**src/rtl/difftest_step_scheduler_if.sv**
```systemverilog
// Request/response channel between the step scheduler and the shared DPI step engine.
interface difftest_step_scheduler_if #(
    parameter int NUM_CORES = 2,
    parameter int STEP_W    = 8
);
    localparam int CORE_W = (NUM_CORES > 1) ? $clog2(NUM_CORES) : 1;

    logic              req_valid;
    logic [CORE_W-1:0] req_core;
    logic [STEP_W-1:0] req_nstep;
    logic              req_ready;
    logic              rsp_valid;
    logic [7:0]        rsp_result;

    modport master (
        output req_valid, req_core, req_nstep,
        input  req_ready, rsp_valid, rsp_result
    );

    modport slave (
        input  req_valid, req_core, req_nstep,
        output req_ready, rsp_valid, rsp_result
    );
endinterface

```
**src/rtl/difftest_step_scheduler.sv**
```systemverilog
// Round-robin sharing of one nstep engine among several cores' commit-step streams,
// with sticky done/fail/overflow flags and per-core stuck detection.
module difftest_step_scheduler #(
    parameter int NUM_CORES = 2,
    parameter int STEP_W    = 8,
    parameter int CNT_W     = 16,
    parameter int STUCK_W   = 32,
    localparam int CORE_W   = (NUM_CORES > 1) ? $clog2(NUM_CORES) : 1
) (
    input  logic                        clock,
    input  logic                        reset,
    input  logic [NUM_CORES*STEP_W-1:0] core_step,
    input  logic [STUCK_W-1:0]          stuck_limit,
    difftest_step_scheduler_if.master   eng,
    output logic                        sim_done,
    output logic                        sim_fail,
    output logic                        overflow,
    output logic                        stuck,
    output logic [CORE_W-1:0]           stuck_core,
    output logic                        busy
);
    typedef enum logic [1:0] {IDLE = 2'd0, ISSUE = 2'd1, WAIT = 2'd2, HALT = 2'd3} state_t;

    localparam logic [CNT_W-1:0]   CNT_MAX   = '1;
    localparam logic [STEP_W-1:0]  STEP_MAX  = '1;
    localparam logic [STUCK_W-1:0] TIMER_MAX = '1;

    state_t              state_r, state_s;
    logic [CNT_W-1:0]    pend_r [NUM_CORES];
    logic [CNT_W-1:0]    pend_s [NUM_CORES];
    logic [STUCK_W-1:0]  timer_r [NUM_CORES];
    logic [CNT_W+1:0]    sum_s;
    logic [NUM_CORES-1:0] sat_s;
    logic [CORE_W-1:0]   rr_ptr_r, cand_s, grant_core_s, trip_core_s, req_core_r, stuck_core_r;
    logic [STEP_W-1:0]   grant_nstep_s, req_nstep_r;
    logic                grant_found_s, trip_found_s, handshake_s;
    logic                rsp_ok_s, rsp_done_s, rsp_fail_s;
    logic                req_valid_r, busy_r, sim_done_r, sim_fail_r, overflow_r, stuck_r;

    assign handshake_s   = (state_r == ISSUE) && req_valid_r && eng.req_ready;
    assign eng.req_valid = req_valid_r;
    assign eng.req_core  = req_core_r;
    assign eng.req_nstep = req_nstep_r;
    assign sim_done      = sim_done_r;
    assign sim_fail      = sim_fail_r;
    assign overflow      = overflow_r;
    assign stuck         = stuck_r;
    assign stuck_core    = stuck_core_r;
    assign busy          = busy_r;

    // Next pending count per core: add this cycle's steps, remove an accepted issue, saturate.
    always_comb begin
        pend_s = pend_r;
        sat_s  = '0;
        sum_s  = '0;
        for (int i = 0; i < NUM_CORES; i++) begin
            sum_s = {2'b00, pend_r[i]} + {{(CNT_W-STEP_W+2){1'b0}}, core_step[i*STEP_W +: STEP_W]};
            if (handshake_s && (req_core_r == CORE_W'(i))) begin
                sum_s = sum_s - {{(CNT_W-STEP_W+2){1'b0}}, req_nstep_r};
            end else begin
                sum_s = sum_s;
            end
            if (sum_s > {2'b00, CNT_MAX}) begin
                pend_s[i] = CNT_MAX;
                sat_s[i]  = 1'b1;
            end else begin
                pend_s[i] = sum_s[CNT_W-1:0];
                sat_s[i]  = 1'b0;
            end
        end
    end

    // Round-robin pick: scan downward so the smallest offset from rr_ptr wins.
    always_comb begin
        grant_found_s = 1'b0;
        grant_core_s  = '0;
        cand_s        = '0;
        for (int off = NUM_CORES - 1; off >= 0; off--) begin
            cand_s = CORE_W'((int'(rr_ptr_r) + off) % NUM_CORES);
            if (pend_r[cand_s] != '0) begin
                grant_found_s = 1'b1;
                grant_core_s  = cand_s;
            end else begin
                grant_found_s = grant_found_s;
            end
        end
        if (pend_r[grant_core_s] > CNT_W'(STEP_MAX)) begin
            grant_nstep_s = STEP_MAX;
        end else begin
            grant_nstep_s = pend_r[grant_core_s][STEP_W-1:0];
        end
    end

    // Lowest-indexed core whose idle timer has reached the limit.
    always_comb begin
        trip_found_s = 1'b0;
        trip_core_s  = '0;
        for (int i = NUM_CORES - 1; i >= 0; i--) begin
            if ((stuck_limit != '0) && (timer_r[i] >= stuck_limit)) begin
                trip_found_s = 1'b1;
                trip_core_s  = CORE_W'(i);
            end else begin
                trip_found_s = trip_found_s;
            end
        end
    end

    // Engine response decode and FSM next state; a latched failure overrides everything.
    always_comb begin
        state_s    = state_r;
        rsp_ok_s   = 1'b0;
        rsp_done_s = 1'b0;
        rsp_fail_s = 1'b0;
        if ((state_r == WAIT) && eng.rsp_valid) begin
            case (eng.rsp_result)
                8'd0:    rsp_ok_s   = 1'b1;
                8'd1:    rsp_done_s = 1'b1;
                default: rsp_fail_s = 1'b1;
            endcase
        end else begin
            rsp_ok_s = 1'b0;
        end
        case (state_r)
            IDLE:    state_s = sim_fail_r ? HALT : (grant_found_s ? ISSUE : IDLE);
            ISSUE:   state_s = sim_fail_r ? HALT : (handshake_s ? WAIT : ISSUE);
            WAIT: begin
                if (sim_fail_r || rsp_done_s || rsp_fail_s) begin
                    state_s = HALT;
                end else if (rsp_ok_s) begin
                    state_s = IDLE;
                end else begin
                    state_s = WAIT;
                end
            end
            HALT:    state_s = HALT;
            default: state_s = HALT;
        endcase
    end

    // FSM, request registers and round-robin pointer.
    always_ff @(posedge clock or posedge reset) begin
        if (reset) begin
            state_r     <= IDLE;
            req_valid_r <= 1'b0;
            busy_r      <= 1'b0;
            req_core_r  <= '0;
            req_nstep_r <= '0;
            rr_ptr_r    <= '0;
        end else begin
            state_r     <= state_s;
            req_valid_r <= (state_s == ISSUE);
            busy_r      <= (state_s != IDLE);
            if ((state_r == IDLE) && (state_s == ISSUE)) begin
                req_core_r  <= grant_core_s;
                req_nstep_r <= grant_nstep_s;
            end
            if (handshake_s) begin
                rr_ptr_r <= (req_core_r == CORE_W'(NUM_CORES - 1)) ? '0 : req_core_r + CORE_W'(1);
            end
        end
    end

    // Pending accumulators and idle timers (timers saturate rather than wrap).
    always_ff @(posedge clock or posedge reset) begin
        if (reset) begin
            for (int i = 0; i < NUM_CORES; i++) begin
                pend_r[i]  <= '0;
                timer_r[i] <= '0;
            end
        end else begin
            for (int i = 0; i < NUM_CORES; i++) begin
                pend_r[i] <= pend_s[i];
                if (core_step[i*STEP_W +: STEP_W] != '0) begin
                    timer_r[i] <= '0;
                end else if (timer_r[i] != TIMER_MAX) begin
                    timer_r[i] <= timer_r[i] + STUCK_W'(1);
                end
            end
        end
    end

    // Sticky status flags; stuck_core keeps the first trip only.
    always_ff @(posedge clock or posedge reset) begin
        if (reset) begin
            sim_done_r   <= 1'b0;
            sim_fail_r   <= 1'b0;
            overflow_r   <= 1'b0;
            stuck_r      <= 1'b0;
            stuck_core_r <= '0;
        end else begin
            sim_done_r <= sim_done_r | rsp_done_s;
            sim_fail_r <= sim_fail_r | rsp_fail_s | (|sat_s);
            overflow_r <= overflow_r | (|sat_s);
            if (trip_found_s && !stuck_r) begin
                stuck_r      <= 1'b1;
                stuck_core_r <= trip_core_s;
            end
        end
    end
endmodule

```
**src/flat_wrapper.sv**
```systemverilog
// flat-port wrapper written by rule: the top's interface ports become plain ports
module difftest_step_scheduler_flat 
#(
    parameter int NUM_CORES = 2,
    parameter int STEP_W    = 8,
    parameter int CNT_W     = 16,
    parameter int STUCK_W   = 32,
    localparam int CORE_W   = (NUM_CORES > 1) ? $clog2(NUM_CORES) : 1
)
  (clock, reset, core_step, stuck_limit, sim_done, sim_fail, overflow, stuck, stuck_core, busy, eng_req_valid, eng_req_core, eng_req_nstep, eng_req_ready, eng_rsp_valid, eng_rsp_result);
  difftest_step_scheduler_if #(.NUM_CORES(NUM_CORES), .STEP_W(STEP_W)) eng_i ();
  input  logic clock;
  input  logic reset;
  input  logic [NUM_CORES*STEP_W-1:0] core_step;
  input  logic [STUCK_W-1:0] stuck_limit;
  output logic sim_done;
  output logic sim_fail;
  output logic overflow;
  output logic stuck;
  output logic [CORE_W-1:0] stuck_core;
  output logic busy;
  output wire logic [$bits(eng_i.req_valid)-1:0] eng_req_valid;
  output wire logic [$bits(eng_i.req_core)-1:0] eng_req_core;
  output wire logic [$bits(eng_i.req_nstep)-1:0] eng_req_nstep;
  input wire logic [$bits(eng_i.req_ready)-1:0] eng_req_ready;
  input wire logic [$bits(eng_i.rsp_valid)-1:0] eng_rsp_valid;
  input wire logic [$bits(eng_i.rsp_result)-1:0] eng_rsp_result;
  assign eng_req_valid = eng_i.req_valid;
  assign eng_req_core = eng_i.req_core;
  assign eng_req_nstep = eng_i.req_nstep;
  assign eng_i.req_ready = eng_req_ready;
  assign eng_i.rsp_valid = eng_rsp_valid;
  assign eng_i.rsp_result = eng_rsp_result;
  difftest_step_scheduler #(.NUM_CORES(NUM_CORES), .STEP_W(STEP_W), .CNT_W(CNT_W), .STUCK_W(STUCK_W)) u_core (.clock(clock), .reset(reset), .core_step(core_step), .stuck_limit(stuck_limit), .eng(eng_i), .sim_done(sim_done), .sim_fail(sim_fail), .overflow(overflow), .stuck(stuck), .stuck_core(stuck_core), .busy(busy));
endmodule
```
**config.mk**
```make
export PLATFORM = ihp-sg13g2
export DESIGN_NAME = difftest_step_scheduler_flat
export DESIGN_NICKNAME = d
export VERILOG_FILES = /design/src/rtl/difftest_step_scheduler_if.sv /design/src/rtl/difftest_step_scheduler.sv /design/src/flat_wrapper.sv
export SDC_FILE = /design/constraint.sdc
export NUM_CORES = 1
export LEC_CHECK = 0
export ABC_AREA = 0
export ABC_CLOCK_PERIOD_IN_PS = 3500
export BUFFER_PORTS_ARGS = -buffer_cell sg13g2_buf_2
export CORE_MARGIN = 20
export CORE_UTILIZATION = 62
export CTS_CLUSTER_DIAMETER = 120
export DETAILED_ROUTE_END_ITERATION = 12
export GPL_ROUTABILITY_DRIVEN = 0
export HOLD_SLACK_MARGIN = 0.12
export PLACE_DENSITY = 0.85
export SYNTH_ARGS = -nofsm -noshare
export SYNTH_HDL_FRONTEND = slang
export SYNTH_SLANG_ARGS = --single-unit
```
**constraint.sdc**
```tcl
create_clock -name clock -period 3.5 [get_ports clock]
set_clock_uncertainty 0.15 [all_clocks]
set_input_delay 0.35 -clock clock [delete_from_list [all_inputs] [get_ports clock]]
set_output_delay 0.35 -clock clock [all_outputs]
set_load 0.01 [all_outputs]
```
==> results of run 1 <==
==> power by group through the flow <==
stage          sequential, mW  combinational (mW)  clock (mW)
2_1_floorplan            2.11               0.958           0
3_3_place_gp             2.22                1.02           0
3_5_place_dp             2.22                1.04           0
4_1_cts                  2.21                1.06        1.91
5_1_grt                  2.23                1.19        1.99
6_report                 2.21                1.07        1.91
==> state kept, by name, summed over array words and instances (netlist names) <==
name,count
u_core.sim_done,1
u_core.eng.req_core,1
u_core.timer_r,64
u_core.pend_r,32
u_core.stuck_core,1
u_core.sim_fail,1
u_core.eng.req_valid,1
u_core.eng.req_nstep,8
u_core.stuck,1
u_core.state_r,2
u_core.rr_ptr_r,1
u_core.busy,1
u_core.overflow,1
==> area by class of cell <==
class / count / area [µm²] / area share
Inverter: 66 / 359 / 0.0200
Multi-Input combinational cell: 914 / 9280 / 0.517
Clock buffer: 49 / 1500 / 0.0838
Timing Repair Buffer: 131 / 1100 / 0.0615
Sequential cell: 115 / 5630 / 0.314
Clock inverter: 13 / 70.8 / 0.00394
==> worst register-to-register path, delay by kind of cell (launching register included) <==
kind            cells  stage delay (ns)
simple gates        7             2.03
buf+inv             2             0.29
flops               1             0.23
compound gates      1             0.09
==> logic make-up after synthesis <==
kind of cell / count (synthesis) / synth area share
multiplexers: 15 / 0.0169
XOR/XNOR: 102 / 0.0921
buffers and inverters: 163 / 0.0726
AO/OA/AOI/OAI: 225 / 0.143
flip-flops: 115 / 0.350
AND/OR/NAND/NOR: 572 / 0.325
==> worst paths after layout <==
kind	end	slack, ns	from
max in group asynchronous	u_core.timer_r[4]$_DFFE_PP0P_	2.15	reset
worst min-delay path	u_core.stuck_core$_DFFE_PP0P_	0.14	u_core.stuck_core$_DFFE_PP0P_
worst min register to register	u_core.stuck_core$_DFFE_PP0P_	0.14	u_core.stuck_core$_DFFE_PP0P_
worst max-delay path	u_core.timer_r[43]$_DFFE_PP0P_	0.57	u_core.timer_r[33]$_DFFE_PP0P_
worst max register to register	u_core.timer_r[43]$_DFFE_PP0P_	0.57	u_core.timer_r[33]$_DFFE_PP0P_
min in group asynchronous	u_core.timer_r[52]$_DFFE_PP0P_	0.19	reset
==> per-stage QoR <==
| step | hold slack, ns | instances | utilization |
|---|---|---|---|
| 2_1_floorplan | 0.125 | 1192 | - |
| 3_3_place_gp | 0.124 | 1224 | 0.656 |
| 3_5_place_dp | 0.125 | 1224 | 0.656 |
| 4_1_cts | 0.134 | 1288 | 0.720 |
| 5_1_grt | 0.166 | 1288 | 0.720 |
| 6_report | 0.141 | 1288 | 0.720 |
==> cell usage in the layout, fill, tap and decap left out <==
| master | instances |
|---|---|
| nand2_1 | 100 |
| dfrbpq_1 | 115 |
| nand2b_1 | 49 |
| nor4_1 | 33 |
| buf_16 | 16 |
| or2_1 | 22 |
| a221oi_1 | 28 |
| o21ai_1 | 68 |
| nand4_1 | 18 |
| buf_2 | 75 |
| nor2b_1 | 38 |
| buf_8 | 33 |
| nor4_2 | 3 |
| nand3_1 | 39 |
| nor2_2 | 1 |
| a21oi_1 | 90 |
| mux2_1 | 15 |
| xnor2_1 | 71 |
| a21o_1 | 20 |
| and4_1 | 13 |
| nand3b_1 | 9 |
| or3_1 | 11 |
| and3_1 | 25 |
| and2_1 | 39 |
| dlygate4sd3_1 | 2 |
| nand2_2 | 1 |
| nor3_1 | 55 |
| or4_1 | 8 |
| inv_1 | 79 |
| buf_1 | 54 |
| a22oi_1 | 18 |
| nor2_1 | 108 |
| a21oi_2 | 1 |
| xor2_1 | 31 |
==> metal layers <==
layer,up-vias,share of wire,GRT usage
Metal5,-,0.00086,0.000263
Metal4,4,0.050,0.00166
Metal3,316,0.41,0.154
Metal2,3840,0.54,0.276
Metal1,4352,-,-
==> out/results.tsv, run 1 <==
stage	metric	value	unit
outcome	status	finished, violations left	
outcome	violations	max-fanout violations	
synthesis	yosysTopAreaCellShare	0.350	
synthesis	yosysTopAreaCell	dfrbpq_1	
global_routing	grt_pass1_vias	8023	
power_and_ir_drop	switchingPower	1.31	mW
timing	fin_crit_sh	0.838	
floorplanning	die-area	0.0404	mm²
route	route.metal3.wl	12800	µm
timing	worstMarginPinSlew	0.560	ns
critical_path	crit_arrival	3.01	ns
power_and_ir_drop	pwr_density_cell	289	mW/mm²
timing	grt_setup_unrepaired	false	
clock_network	clock-root-buffer	buf_8	
final_layout	fin_nets	1337	
synthesis	synth_commonest_cells	115 x dfrbpq_1, 108 x nor2_1, 100 x nand2_1	
route	drt_first_pass_iters	4	
floorplanning	core	0.0249	mm²
timing	drv_slew	0	
run	maxCapViolations	0	
critical_path	cp-start-kind	flip-flop	
power_and_ir_drop	power_leakage	558	nW
place	placed_area	0.0163	mm²
clock_network	clk_path_buf_depth	3	
final_layout	finalInstanceArea	0.0180	mm²
route	dr_wl_metal4	1570	µm
synthesis	postSynthAreaPerCell	13.5	µm²
clock_network	cts-buffers-inserted	49	
critical_path	critical_path_class	flip-flop to flip-flop	
critical_path	crit_top_cell	nand4_1	
place	place_hpwl	23600	µm
synthesis	post_synth_num_cell_types	33	
power_and_ir_drop	pwr-share-comb	0.206	
timing	tns	0	ns
clock_network	cts.sinks	115	
timing	worst_slack	0.566	ns
timing	maxSlewHeadroom	0.777	
clock_network	clkTransAtPathRegs	0.02	ns
place	io_buffers	75	
critical_path	critPathSlowestCell	nand4_1	
global_routing	gr-total-overflow	0	
worst_hold_path	holdPathStages	2	
synthesis	syn-num-nets	1252	
power_and_ir_drop	p_int	3.88	mW
synthesis	syn-cell-area	0.0161	mm²
power_and_ir_drop	p_total	5.19	mW
timing	fmax	0.341	GHz
place	place_ws	0.418	ns
synthesis	synth_area_leaders	dfrbpq_1 35%, xnor2_1 6.4%, a21oi_1 5.1%, nor2_1 4.9%, nand2_1 4.5%	
critical_path	cp_max_fo	6	
final_layout	area_delta_synth_final	11.6	%
synthesis	synth_flop_cell	dfrbpq_1	
floorplanning	rows	41	
synthesis	synth.yosys.seq_area_share	0.350	
route	wl_metal2	16800	µm
synthesis	synth_most_common_cell	dfrbpq_1	
synthesis	synth.ff_latch_count	115	
floorplanning	start_util	0.645	
clock_network	cts_tree	done	
floorplanning	fp.dieW	201	µm
critical_path	reg2reg_depth	10	
critical_path	worstSetupEndpointType	flip-flop	
power_and_ir_drop	switching_share	0.253	
route	drcViolationCount	0	
critical_path	path_cells	nand4_1 > nor4_2 > and4_1 > nand4_1 > nor4_2 > nand4_1 > or3_1 > buf_1 > buf_1 > a21oi_1	
power_and_ir_drop	p_seq_frac	0.426	
floorplanning	die_h	201	µm
critical_path	required	3.58	ns
floorplanning	tapCellCount	0	
route	vias_per_cell	6.61	
worst_hold_path	hold_class	flip-flop to flip-flop	
critical_path	critPathBufInv	2	
clock_network	clock_latency	0.37	ns
power_and_ir_drop	clockPowerShare	0.368	
synthesis	yosysWarnings	1	
power_and_ir_drop	irDropWorstVdd	4.21	mV
timing	hold_viol	0	
final_layout	fillers	1121	
critical_path	max_stage_delay	0.36	ns
final_layout	n_antenna_cell	0	
final_layout	layout-drive-gt1-share	0.101	
global_routing	grt_max_degree	17	
clock_network	cts_resized	0	
timing	drv_fanout	1	
critical_path	crit_family	simple AND/OR/NAND/NOR gates	
global_routing	antenna_found_initial	0	
timing	fin_crit	2.93	ns
clock_network	ctsHoldBuffers	2	
timing	setup_viol	0	
global_routing	grt_pass1_wl	50500	µm
floorplanning	io_pins	76	
clock_network	cts_setup_buffers	0	
critical_path	cp_num_cells	10	
route	drt_iter0_drc	634	
clock_network	cts_max_level	5	
route	wire_per_inst	24.3	µm
global_routing	grt.total_usage	0.105	
synthesis	syn_inst	1192	
route	drtAntennaViolNets	0	
route	via_count	8512	
route	routed_wl	31300	µm
Note: power is estimated with default switching activity, not from simulation.
==> inputs of run 2 (changes only) <==
Settings changed: ABC_CLOCK_PERIOD_IN_PS 3500 to 2600, CORE_UTILIZATION 62 to 56, PLACE_DENSITY 0.85 to 0.81.
Clock period 3.5 ns to 2.6 ns, I/O delays scaled along.
==> run 2 against run 1 <==
  * The flow still finishes with violations (max-fanout violations)
  * Non-clock buffer count is 52 higher
  * Combinational power is 44% higher
  * Clock-buffer cell count stayed put
  * Clock power is 34% higher
  * First-iteration DRC count is 15% lower
  * Die area is 8.5% higher
  * Wire length is 3.0% higher
  * Fmax is 17% higher
  * Worst setup slack worse by 0.47 ns
  * Sequential power is 34% higher
  * Largest cell class unchanged
  * Largest power group unchanged
  * Highest routed layer unchanged
==> out/results.tsv, run 2 (synthesis gave the netlist of run 1 again) <==
stage	metric	value	unit	change
clock_network	clkTransAtPathRegs	0.02	ns	about the same
critical_path	cp_max_fo	6		unchanged
route	wl_metal2	17900	µm	+6.1%
timing	drv_fanout	1		unchanged
floorplanning	core	0.0281	mm²	+13%
timing	drv_slew	0		unchanged
power_and_ir_drop	power_leakage	712	nW	+28%
clock_network	cts_tree	done		
clock_network	clock_latency	0.37	ns	about the same
power_and_ir_drop	p_seq_frac	0.420		-0.006
floorplanning	start_util	0.572		-0.0730
final_layout	mostFrequentLayoutCells	115 x dfrbpq_1, 108 x nor2_1, 100 x nand2_1		
global_routing	antenna_found_initial	0		unchanged
route	drt_first_pass_iters	5		+1
critical_path	cp-start-kind	flip-flop		
final_layout	fillers	1401		+25%
final_layout	fin_nets	1389		+3.9%
power_and_ir_drop	irDropWorstVdd	10.1	mV	+140%
timing	worstMarginPinSlew	0.603	ns	+0.0426 ns
floorplanning	rows	44		+7.3%
route	vias_per_cell	6.51		-1.4%
power_and_ir_drop	switchingPower	1.79	mW	+36%
timing	hold_viol	0		unchanged
timing	fin_hold_ws	0.134	ns	-0.00650 ns
clock_network	cts_max_level	5		unchanged
route	dr_wl_metal4	1690	µm	+7.6%
worst_hold_path	hold_class	flip-flop to flip-flop		
final_layout	final_core_util	0.660		-0.0604
final_layout	area_delta_synth_final	15.3	%	
critical_path	path_cells	buf_1 > a221oi_1 > o21ai_1 > buf_1 > or2_1 > a221oi_1 > nand3b_1 > o21ai_1 > a221oi_1 > buf_2 > buf_1 > or4_1 > and3_1 > o21ai_1		
place	place_ws	-0.0371	ns	-0.455 ns
final_layout	n_antenna_cell	0		unchanged
clock_network	cts-buffers-inserted	49		unchanged
clock_network	cts.sinks	115		unchanged
route	route.metal3.wl	12600	µm	-1.7%
power_and_ir_drop	p_int	5.28	mW	+36%
route	via_count	8729		+2.5%
final_layout	seqCellArea	0.00563	mm²	unchanged
route	drtAntennaViolNets	0		unchanged
floorplanning	tapCellCount	0		unchanged
power_and_ir_drop	pwr_density_cell	381	mW/mm²	+32%
route	drcViolationCount	0		unchanged
power_and_ir_drop	pwr-share-comb	0.218		+0.012
global_routing	grt_pass1_wl	51500	µm	+2.0%
floorplanning	die_h	209	µm	+4.2%
critical_path	required	2.69	ns	-0.89 ns
critical_path	critical_path_class	flip-flop to flip-flop		
final_layout	finalInstanceArea	0.0185	mm²	+3.3%
outcome	violations	max-fanout violations		
timing	maxSlewHeadroom	0.760		-0.0170
critical_path	worstSetupEndpointType	flip-flop		
timing	fmax	0.399	GHz	+17%
critical_path	max_stage_delay	0.22	ns	-0.14 ns
place	io_buffers	75		unchanged
timing	fin_crit	2.51	ns	-0.428 ns
final_layout	multi_input_area	0.00933	mm²	+0.51%
outcome	status	finished, violations left		
route	wire_per_inst	24.0	µm	-0.97%
global_routing	grt.total_usage	0.0967		-0.00803
floorplanning	fp.dieW	209	µm	+4.2%
timing	worst_slack	0.0943	ns	-0.472 ns
critical_path	crit_arrival	2.60	ns	-0.41 ns
run	maxCapViolations	0		unchanged
global_routing	grt_pass1_vias	8229		+2.6%
final_layout	final_common_cell	dfrbpq_1		
global_routing	grt_max_degree	17		unchanged
floorplanning	die-area	0.0439	mm²	+8.5%
route	routed_wl	32200	µm	+3.0%
final_layout	largest-register	u_core.timer_r		
critical_path	critPathSlowestCell	dfrbpq_1		
timing	fin_crit_sh	0.964		+0.125
place	place_hpwl	24000	µm	+1.6%
floorplanning	io_pins	76		unchanged
power_and_ir_drop	switching_share	0.253		about the same
timing	setup_viol	0		unchanged
critical_path	reg2reg_setup_slack	0.09	ns	-0.47 ns
place	placed_area	0.0165	mm²	+1.2%
final_layout	layout-drive-gt1-share	0.110		+0.00952
final_layout	largest_reg_flops	64		unchanged
route	drt_iter0_drc	537		-15%
clock_network	clk_path_buf_depth	3		unchanged
power_and_ir_drop	clockPowerShare	0.361		-0.007
global_routing	gr-total-overflow	0		unchanged
clock_network	clock-root-buffer	buf_8		
## run 2: changes by cell type in the layout (fill, tap and decap cells not counted), sizes merged
cell         before  now
buf             178  215
dlygate4sd3       2   17
## run 2: power groups by stage
stage                     clock network [mW]  logic (mW)  registers (mW)
final                                   2.55        1.54            2.97
after floorplan                            0        1.29            2.84
after global routing                    2.66        1.72            3.00
after CTS                               2.57        1.48            2.97
after detailed placement                   0        1.44            2.99
after global placement                     0        1.40            2.98
## run 2: routing by layer
metal,global-route usage,part of all wire,up-vias
Metal5,0,0.0011,-
Metal1,-,-,4453
Metal4,0.00332,0.052,4
Metal3,0.137,0.39,325
Metal2,0.261,0.55,3947
## run 2: final timing paths
kind	startpoint	endpoint	cells past startpoint
setup / recovery	u_core.pend_r[1]$_DFF_PP0_	u_core.pend_r[10]$_DFF_PP0_	14
hold / removal	u_core.stuck_core$_DFFE_PP0P_	u_core.stuck_core$_DFFE_PP0P_	2
setup reg to reg	u_core.pend_r[1]$_DFF_PP0_	u_core.pend_r[10]$_DFF_PP0_	14
hold reg to reg	u_core.stuck_core$_DFFE_PP0P_	u_core.stuck_core$_DFFE_PP0P_	2
max in group asynchronous	reset	u_core.pend_r[1]$_DFF_PP0_	6
min in group asynchronous	reset	u_core.timer_r[54]$_DFFE_PP0P_	3
## run 2: stage by stage
step	power [mW]	TNS (ns)	cells
after CTS	7.02	0	1327
after global placement	4.38	0	1248
final	7.07	0	1340
after floorplan	4.13	0	1192
after global routing	7.37	-0.0694	1340
after detailed placement	4.42	-0.101	1248
## run 2: repair_timing
item,CTS,global route
resized for setup,0,8
setup endpoints to repair,0,35
hold buffers,17,0
setup buffers,0,13
endpoints found under the hold margin,10,0
## run 2: cell type report
| cell class | count | share of cell area |
|---|---|---|
| Multi-Input combinational cell | 914 | 0.503 |
| Sequential cell | 115 | 0.304 |
| Inverter | 66 | 0.0194 |
| Clock buffer | 49 | 0.0811 |
| Clock inverter | 13 | 0.00381 |
| Timing Repair Buffer | 183 | 0.0891 |
## run 2: worst max-delay path, delay by kind of cell, from the launching register on
kind            cells  cell delay, ns
flops               1            0.22
simple gates        4            0.52
compound gates      6            0.94
buf+inv             4            0.54
==> inputs of run 3 (changes only) <==
Settings changed: BUFFER_PORTS_ARGS -buffer_cell sg13g2_buf_2 to default, CORE_UTILIZATION 56 to 58, DONT_BUFFER_PORTS from default to 1, PLACE_DENSITY 0.81 to 0.8, REMOVE_ABC_BUFFERS from default to 1.
==> run 3 against run 2 <==
  * The flow still finishes with violations (max-fanout violations)
  * Wire length is 0.52% lower
  * First-iteration DRC count is 6.3% lower
  * Highest routed layer unchanged
  * Worst hold slack worse by 0.0041 ns
  * Final area is 2.8% lower
  * Sequential share of layout area is 0.89 points higher
  * Clock power hardly changed
==> out/results.tsv, run 3 (synthesis gave the netlist of run 1 again) <==
stage	metric	value	unit	change
critical_path	cp_max_fo	6		unchanged
route	via_count	8587		-1.6%
clock_network	clock_latency	0.38	ns	about the same
final_layout	fillers	1335		-4.7%
clock_network	clock-root-buffer	buf_8		
route	wire_per_inst	25.2	µm	+5.0%
global_routing	grt_pass1_wl	50600	µm	-1.8%
route	drtAntennaViolNets	0		unchanged
timing	worstMarginPinSlew	0.512	ns	-0.0909 ns
clock_network	clkTransAtPathRegs	0.02	ns	about the same
power_and_ir_drop	p_total	7.01	mW	-0.89%
place	dpl.cell_count	1169		-6.3%
final_layout	fin_nets	1319		-5.0%
route	drt_first_pass_iters	5		unchanged
global_routing	grt_pass1_vias	7922		-3.7%
floorplanning	core	0.0270	mm²	-3.9%
critical_path	required	2.70	ns	about the same
final_layout	final_common_cell	dfrbpq_1		
power_and_ir_drop	pwr_density_cell	389	mW/mm²	+2.0%
timing	drv_fanout	1		unchanged
final_layout	n_antenna_cell	0		unchanged
floorplanning	fp.dieW	207	µm	-1.4%
timing	fin_crit_sh	0.944		-0.0197
timing	fmax	0.407	GHz	+2.1%
route	drt_iter0_drc	503		-6.3%
global_routing	grt.total_usage	0.0996		+0.00294
final_layout	largest-register	u_core.timer_r		
outcome	status	finished, violations left		
clock_network	cts-buffers-inserted	49		unchanged
floorplanning	rows	43		-2.3%
critical_path	crit_arrival	2.55	ns	-0.05 ns
critical_path	worstSetupEndpointType	flip-flop		
route	routed_wl	32100	µm	-0.52%
timing	fin_crit	2.45	ns	-0.0511 ns
critical_path	cp-start-kind	input pin		
final_layout	area_delta_synth_final	12.1	%	
floorplanning	start_util	0.596		+0.0235
outcome	violations	max-fanout violations		
worst_hold_path	hold_class	input pin to flip-flop		
timing	hold_viol	0		unchanged
clock_network	cts.sinks	115		unchanged
power_and_ir_drop	power_leakage	669	nW	-6.0%
timing	maxSlewHeadroom	0.796		+0.0363
final_layout	largest_reg_flops	64		unchanged
timing	setup_viol	0		unchanged
floorplanning	die-area	0.0426	mm²	-2.8%
power_and_ir_drop	irDropWorstVdd	5.31	mV	-47%
route	drcViolationCount	0		unchanged
floorplanning	die_h	207	µm	-1.4%
final_layout	mostFrequentLayoutCells	115 x dfrbpq_1, 108 x nor2_1, 100 x nand2_1		
floorplanning	io_pins	76		unchanged
global_routing	grt_max_degree	17		unchanged
floorplanning	tapCellCount	0		unchanged
clock_network	cts_tree	done		
final_layout	layout.cells.non_filler	1270		-5.2%
place	io_buffers	0		-100%
clock_network	clk_path_buf_depth	3		unchanged
timing	drv_slew	0		unchanged
global_routing	gr-total-overflow	0		unchanged
clock_network	cts_max_level	5		unchanged
critical_path	critical_path_class	input pin to flip-flop		
final_layout	layout-drive-gt1-share	0.0528		-0.0577
route	vias_per_cell	6.76		+3.8%
place	place_hpwl	24000	µm	about the same
run	maxCapViolations	0		unchanged
global_routing	antenna_found_initial	0		unchanged
==> run 3: cell types whose count changed in the layout (fill, tap and decap cells not counted), sizes merged <==
cell	previous run	this run
buf	215	132
dlygate4sd3	17	30
==> run 3: cell type report <==
class | count | area, µm² | share of cell area
Clock buffer | 49 | 1500 | 0.0835
Clock inverter | 13 | 70.8 | 0.00393
Inverter | 66 | 359 | 0.0199
Multi-Input combinational cell | 914 | 9320 | 0.517
Sequential cell | 115 | 5630 | 0.313
Timing Repair Buffer | 113 | 1140 | 0.0631
==> run 3: final timing paths <==
check | from | cells after the start | slack [ns] | end
worst max-delay path | core_step[9] | 14 | 0.15 | u_core.pend_r[10]$_DFF_PP0_
worst min-delay path | core_step[8] | 4 | 0.13 | u_core.timer_r[3]$_DFFE_PP0P_
worst max register to register | u_core.pend_r[16]$_DFF_PP0_ | 15 | 0.17 | u_core.pend_r[27]$_DFF_PP0_
worst min register to register | u_core.timer_r[57]$_DFFE_PP0P_ | 2 | 0.15 | u_core.timer_r[57]$_DFFE_PP0P_
max in group asynchronous | reset | 5 | 1.23 | u_core.timer_r[43]$_DFFE_PP0P_
min in group asynchronous | reset | 2 | 0.40 | u_core.timer_r[59]$_DFFE_PP0P_
==> run 3: critical path, stage by stage <==
cell,delay [ns]
dlygate4sd3_1,0.39
xor2_1,0.20
a21oi_1,0.15
nor4_2,0.18
a221oi_1,0.16
a21o_1,0.17
a221oi_1,0.19
nor2_1,0.09
a221oi_1,0.17
buf_2,0.14
buf_1,0.14
or4_1,0.13
and3_1,0.12
o21ai_1,0.06
==> run 3: routing by layer <==
| layer | wire, µm | track usage |
|---|---|---|
| Metal3 | 13300 | 0.147 |
| Metal4 | 1580 | 0.000210 |
| Metal5 | 13 | 0 |
| Metal2 | 17200 | 0.265 |
==> run 3: repair_timing <==
| action | in CTS | in global routing |
|---|---|---|
| gates resized for setup | 0 | 6 |
| endpoints found under the hold margin | 31 | 0 |
| hold buffers | 30 | 0 |
| setup buffers | 0 | 9 |
| setup endpoints to repair | 0 | 27 |
==> run 3: stage by stage <==
stage | area (µm²) | setup slack, ns | utilization | hold WS, ns | TNS (ns)
2_1_floorplan | 15300 | -0.00720 | - | 0.125 | -0.00720
3_3_place_gp | 15900 | 0.188 | 0.587 | 0.139 | 0
3_5_place_dp | 15900 | 0.0857 | 0.587 | 0.150 | 0
4_1_cts | 17900 | 0.109 | 0.664 | 0.124 | 0
5_1_grt | 18000 | -0.0570 | 0.668 | 0.132 | -0.158
6_report | 18000 | 0.145 | 0.668 | 0.130 | 0
==> run 3: report_power, final <==
| part | switching, mW | internal (mW) |
|---|---|---|
| clock | 0.730 | 1.84 |
| combinational | 0.781 | 0.672 |
| sequential | 0.247 | 2.74 |
